**config.mk**
```make
export PLATFORM = asap7
export DESIGN_NAME = iq_alloc_ctrl
export DESIGN_NICKNAME = d
export VERILOG_FILES = /design/src/rtl/iq_pkg.sv /design/src/rtl/iq_popcount.sv /design/src/rtl/iq_alloc_ctrl.sv
export SDC_FILE = /design/constraint.sdc
export NUM_CORES = 1
export LEC_CHECK = 0
export BUFFER_PORTS_ARGS = -buffer_cell BUFx2_ASAP7_75t_R
export CORE_MARGIN = 0.5
export CORE_UTILIZATION = 51
export CORNER = TC
export DETAILED_ROUTE_END_ITERATION = 16
export PLACE_DENSITY = 0.8
export RECOVER_POWER = 50
export SKIP_LAST_GASP = 1
export SYNTH_ARGS = -nofsm -noshare
export SYNTH_HDL_FRONTEND = slang
export SYNTH_SLANG_ARGS = --single-unit
```
**constraint.sdc**
```tcl
# times in ps, capacitances in fF
create_clock -name clk -period 760 [get_ports clk]
set_clock_uncertainty 5 [all_clocks]
set_input_delay 76 -clock clk [delete_from_list [all_inputs] [get_ports clk]]
set_output_delay 76 -clock clk [all_outputs]
set_load 5 [all_outputs]
```
**src/rtl/iq_pkg.sv**
```systemverilog
// Shared definitions for the issue-queue allocation controller: default
// geometry, slot/occupancy types and the "no slot" address marker.
package iq_pkg;

  localparam int IQ_DEPTH        = 16;
  localparam int IQ_DISPATCH_W   = 2;
  localparam int IQ_ISSUE_W      = 4;
  localparam int IQ_AFULL_THRESH = 12;

  localparam int IQ_ADDR_W = $clog2(IQ_DEPTH);
  localparam int IQ_CNT_W  = $clog2(IQ_DEPTH + 1);

  typedef logic [IQ_ADDR_W-1:0] iq_addr_t;
  typedef logic [IQ_CNT_W-1:0]  iq_cnt_t;

  // Address driven on a dispatch lane that was not granted a slot.
  localparam iq_addr_t IQ_ADDR_NONE = '1;

endpackage

```
**src/rtl/iq_popcount.sv**
```systemverilog
// Population count of a W-bit vector; used for issued entries and granted
// arrivals.
module iq_popcount #(
  parameter int  W  = 4,
  localparam int CW = $clog2(W + 1)
) (
  input  logic [W-1:0]  i_bits,
  output logic [CW-1:0] o_cnt
);

  // Sum the set bits of the input vector.
  always_comb begin
    o_cnt = '0;
    for (int k = 0; k < W; k++) begin
      o_cnt = o_cnt + CW'(i_bits[k]);
    end
  end

endmodule

```
**src/rtl/iq_alloc_ctrl.sv**
```systemverilog
// Allocation controller for a collapsing issue queue. Combines this cycle's
// departures with in-order arrivals, grants a contiguous prefix of arrivals,
// hands out their slot addresses and tracks registered occupancy and flags.
module iq_alloc_ctrl
  import iq_pkg::*;
#(
  parameter int  DEPTH        = IQ_DEPTH,
  parameter int  DISPATCH_W   = IQ_DISPATCH_W,
  parameter int  ISSUE_W      = IQ_ISSUE_W,
  parameter int  AFULL_THRESH = IQ_AFULL_THRESH,
  localparam int ADDR_W       = $clog2(DEPTH),
  localparam int CNT_W        = $clog2(DEPTH + 1)
) (
  input  logic                         clk,
  input  logic                         rst,
  input  logic                         flush,
  input  logic [ISSUE_W-1:0]           issue_vld,
  input  logic [DISPATCH_W-1:0]        disp_vld,
  output logic [DISPATCH_W-1:0]        disp_grant,
  output logic [DISPATCH_W*ADDR_W-1:0] disp_addr,
  output logic                         disp_stall,
  output logic [CNT_W-1:0]             count,
  output logic                         empty,
  output logic                         full,
  output logic                         almost_full,
  output logic                         underflow_err
);

  localparam int IC = $clog2(ISSUE_W + 1);
  localparam int GC = $clog2(DISPATCH_W + 1);
  // One extra bit so free space, base address and next count never wrap.
  localparam int XW = CNT_W + 1;

  logic [CNT_W-1:0]    r_count;
  logic                r_empty;
  logic                r_full;
  logic                r_afull;
  logic                r_uf;

  logic [IC-1:0]       w_iss_raw;
  logic [GC-1:0]       w_n_grant;
  logic                w_under;
  logic [XW-1:0]       w_n_iss;
  logic [XW-1:0]       w_free;
  logic [XW-1:0]       w_base;
  logic [XW-1:0]       w_next;
  logic [DISPATCH_W:0] w_chain;

  iq_popcount #(.W(ISSUE_W)) u_iss_cnt (
    .i_bits (issue_vld),
    .o_cnt  (w_iss_raw)
  );

  // Issues beyond the occupied entries are an error and are clamped away.
  assign w_under = 32'(w_iss_raw) > 32'(r_count);
  assign w_n_iss = w_under ? XW'(r_count) : XW'(w_iss_raw);

  // Same-cycle departures make room for same-cycle arrivals; survivors
  // collapse to the bottom, so new entries start right above them.
  assign w_free = XW'(DEPTH) - XW'(r_count) + w_n_iss;
  assign w_base = XW'(r_count) - w_n_iss;

  // Grant chain: a lane is granted only if every lower lane was, so a
  // hole in disp_vld blocks everything above it. Flush kills the chain.
  assign w_chain[0] = ~flush;

  for (genvar i = 0; i < DISPATCH_W; i++) begin : g_lane
    assign w_chain[i+1] = w_chain[i] & disp_vld[i] & (32'(w_free) > 32'(i));
    assign disp_grant[i] = w_chain[i+1];
    assign disp_addr[i*ADDR_W +: ADDR_W] =
      w_chain[i+1] ? ADDR_W'(w_base + XW'(i)) : {ADDR_W{1'b1}};
  end

  iq_popcount #(.W(DISPATCH_W)) u_grant_cnt (
    .i_bits (disp_grant),
    .o_cnt  (w_n_grant)
  );

  assign disp_stall = |(disp_vld & ~disp_grant);

  assign w_next = flush ? '0 : XW'(r_count) + XW'(w_n_grant) - w_n_iss;

  // Occupancy, flags derived from the next count, and sticky underflow.
  always_ff @(posedge clk or posedge rst) begin
    if (rst) begin
      r_count <= '0;
      r_empty <= 1'b1;
      r_full  <= 1'b0;
      r_afull <= 1'b0;
      r_uf    <= 1'b0;
    end else begin
      r_count <= CNT_W'(w_next);
      r_empty <= (w_next == '0);
      r_full  <= (32'(w_next) == DEPTH);
      r_afull <= (32'(w_next) >= AFULL_THRESH);
      if (!flush && w_under) r_uf <= 1'b1;
    end
  end

  assign count         = r_count;
  assign empty         = r_empty;
  assign full          = r_full;
  assign almost_full   = r_afull;
  assign underflow_err = r_uf;

endmodule

```
==> run_results.csv <==
group,metric,value,unit
grt,grt_overflow_total,0,
finish,design_area,24.9,um2
synthesis,synthesis.instances,162,
hold_path,holdPathStages,2,
detailed_routing,drtIter0Drc,16,
power_and_ir_drop,peakVddDrop,3.13,mV
detailed_routing,viasPerCell,5.93,
die,io_pins,29,
detailed_routing,drt-total-wl,379,um
worst_setup_path,reg2reg_depth,21,
timing,fmax,1340,MHz
timing,rsz0062_at_grt,"yes",
timing,slew_headroom,0.743,
cts,postCtsHoldBufs,0,
worst_setup_path,r2r_end,"full",
synthesis,avgSynthCellArea,0.118,um2
worst_setup_path,crit_fanout,4,
detailed_routing,dr.pass1.iters,2,
synthesis,synth_most_common_cell,"INVx1",
power_and_ir_drop,p_clk_frac,0.039,
timing,setup_violations,0,
placed_design,gp_congestion,0.512,
finish,final_util,0.694,
timing,slew_viol_final,0,
hold_path,hold_start,"flush",
die,fp-row-count,22,
power_and_ir_drop,intPower,139,uW
cts,clock_latency,39,ps
finish,drive_above_1_share,0.502,
power_and_ir_drop,total_leakage_power,0.0189,uW
finish,num-nets-final,231,
power_and_ir_drop,seq_power_share,0.108,
worst_setup_path,start_kind,"primary input",
timing,tightest_slew,82.3,ps
detailed_routing,drc,0,
synthesis,yosys.area.top_type_share,0.178,
cts,cts_max_path_buffers,2,
power_and_ir_drop,p_switching,123,uW
cts,cts.sinks,9,
synthesis,synth.yosys.seq_area_share,0.178,
cts,cts_root_buf,"BUFx2",
grt,grt_pass1_vias,1530,
timing,fin_crit_sh,0.985,
cts,clk_transition_reported_paths,18,ps
synthesis,async_flop_share,1.00,
timing,min_period,748,ps
cts,cts_tree,"done",
power_and_ir_drop,p_total,262,uW
detailed_routing,wl_per_cell,1.45,um
detailed_routing,antenna_left,0,
die,coreArea,35.9,um2
grt,grt_pass1_wl,639,um
synthesis,syn-cell-area,19.2,um2
finish,synthToLayoutAreaGrowth,30.1,%
grt,track_usage,0.0985,
synthesis,yosysWarnings,1,
synthesis,synth_area_leaders,"DFFASRHQNx1 (18%), XNOR2x2 (8.4%), AO21x1 (6.4%), NAND2x1 (5.9%), AND2x2 (5.0%)",
power_and_ir_drop,pwr-share-comb,0.853,
synthesis,synth_area_leader_cell,"DFFASRHQNx1",
worst_setup_path,rrSetupSlack,39,ps
hold_path,hold_path.class,"in -> reg",
synthesis,synth_cell_types,34,
flow_run,drv_cap,0,
synthesis,synth_seq_cells,9,
worst_setup_path,cp_data_required_time,774,ps
timing,hold_slack,43.7,ps
cts,ctsHtreeMaxLevel,1,
timing,hold_viol,0,
placed_design,post_dp_cell_area,23.7,um2
power_and_ir_drop,powerDensity,10500,nW/um2
synthesis,ys_top_cells_by_count,"INVx1 (18), AO21x1 (14), NAND2x1 (13)",
worst_setup_path,worstSetupPathType,"in -> reg",
placed_design,hpwl,321,um
worst_setup_path,critPathArrivalTime,763,ps
die,die-height,7.13,um
die,die-area,50.8,um2
hold_path,min_to,"underflow_err",
finish,diodes,0,
grt,grt_max_degree,11,
placed_design,io_buffers,28,
worst_setup_path,r2r-start,"count[4]",
synthesis,synthFlopType,"DFFASRHQNx1",
die,initial_core_util,0.533,
die,die_x,7.13,um
worst_setup_path,end_kind,"register",
power_and_ir_drop,p_sw_frac,0.470,
status,status,"complete, no violations",
detailed_routing,route.vias.total,1549,
cts,cts_buffers,3,
-- area by class of cell --
type / count / area [um2]
clock buffer: 4 / 0.292
sequential: 9 / 3.41
tie: 9 / 0.394
timing repair buffer: 53 / 4.62
multi-input combinational: 118 / 13.8
inverter: 24 / 1.17
fill: 204 / 11.0
tap: 44 / 1.28
-- worst max path at each step --
stage	from	end	slack [ps]	depth (start not counted)
floorplan	issue_vld[3]	full	-29	25
global placement	issue_vld[0]	empty	-84	24
detailed placement	issue_vld[0]	empty	-110	24
CTS	issue_vld[0]	empty	1	25
global route	issue_vld[3]	full	-5	25
finish	issue_vld[3]	full	12	25
-- cell usage in the layout (no fill, tap or decap), types with 3 or more instances in the layout --
| master | n |
|---|---|
| DFFASRHQNx1 | 9 |
| INVx2 | 5 |
| BUFx6f | 3 |
| XNOR2x2 | 10 |
| AO211x2 | 3 |
| OA21x2 | 6 |
| NOR2x1 | 7 |
| AOI211x1 | 5 |
| OA211x2 | 4 |
| INVx1 | 18 |
| FAx1 | 4 |
| TIEHIx1 | 9 |
| NAND2x1 | 13 |
| OR4x1 | 5 |
| BUFx3 | 24 |
| OR2x2 | 5 |
| OAI21x1 | 4 |
| OR3x1 | 6 |
| AND2x2 | 11 |
| AO21x1 | 14 |
| AND3x1 | 6 |
| BUFx2 | 29 |
-- routing by layer --
layer | track usage | up-vias | wire length, um
M1 | - | 635 | -
M2 | 0.211 | 826 | 136
M3 | 0.221 | 75 | 205
M4 | 0.0251 | 13 | 29
M5 | 0.0169 | 0 | 8
M6 | 0 | 0 | 0
M7 | 0 | - | 0
-- cells by family after synthesis --
| group | Yosys count | synth area share |
|---|---|---|
| buffers and inverters | 34 | 0.110 |
| xor gates and xnor gates | 13 | 0.110 |
| DFF | 9 | 0.178 |
| and+or+nand+nor | 60 | 0.290 |
| other | 1 | 0.00228 |
| AOI/OAI and AO/OA | 41 | 0.267 |
| adders and majority gates | 4 | 0.0426 |
-- critical path, cell delays in order --
cell and delay [ps]:
BUFx12f 13, FAx1 46, BUFx3 29, BUFx6f 18, OR4x1 37, AND5x2 31
NOR2x1 15, INVx2 12, FAx1 24, XNOR2x2 42, OR2x2 25, AO21x1 22
OA211x2 38, OR4x1 40, AO21x1 29, XOR2x2 36, FAx1 21, INVx1 22
FAx1 27, AO221x1 41, OAI21x1 14, XNOR2x2 41, XNOR2x2 30, NAND2x1 12
AOI211x1 17
-- timing repair --
item / CTS / global route
setup endpoints to repair: 6 / 5
gates resized for setup: 0 / 11
hold endpoints to repair: 0 / 0
pin swaps: 1 / 5
setup buffers: 3 / 3
-- state kept, by name, summed over array words and instances (netlist names) --
| signal | flops |
|---|---|
| count | 5 |
| underflow_err | 1 |
| almost_full | 1 |
| empty | 1 |
| full | 1 |
-- power by group through the flow --
stage | registers (uW) | clock network (uW) | logic (uW)
final | 28.4 | 10.2 | 223
after global routing | 28.9 | 10.9 | 232
after CTS | 28.5 | 10.4 | 216
after detailed placement | 28.9 | 0 | 214
after global placement | 28.7 | 0 | 211
after floorplan | 23.4 | 0 | 189
-- metrics by stage --
| stage | instances | setup slack [ps] | setup TNS [ps] |
|---|---|---|---|
| after CTS | 258 | 1.46 | 0 |
| final | 261 | 11.5 | 0 |
| after global placement | 251 | -84.3 | -401 |
| after global routing | 261 | -4.94 | -9.25 |
| after detailed placement | 251 | -110 | -546 |
| after floorplan | 170 | -28.7 | -78.6 |
Note: power is estimated with default switching activity, not from simulation.
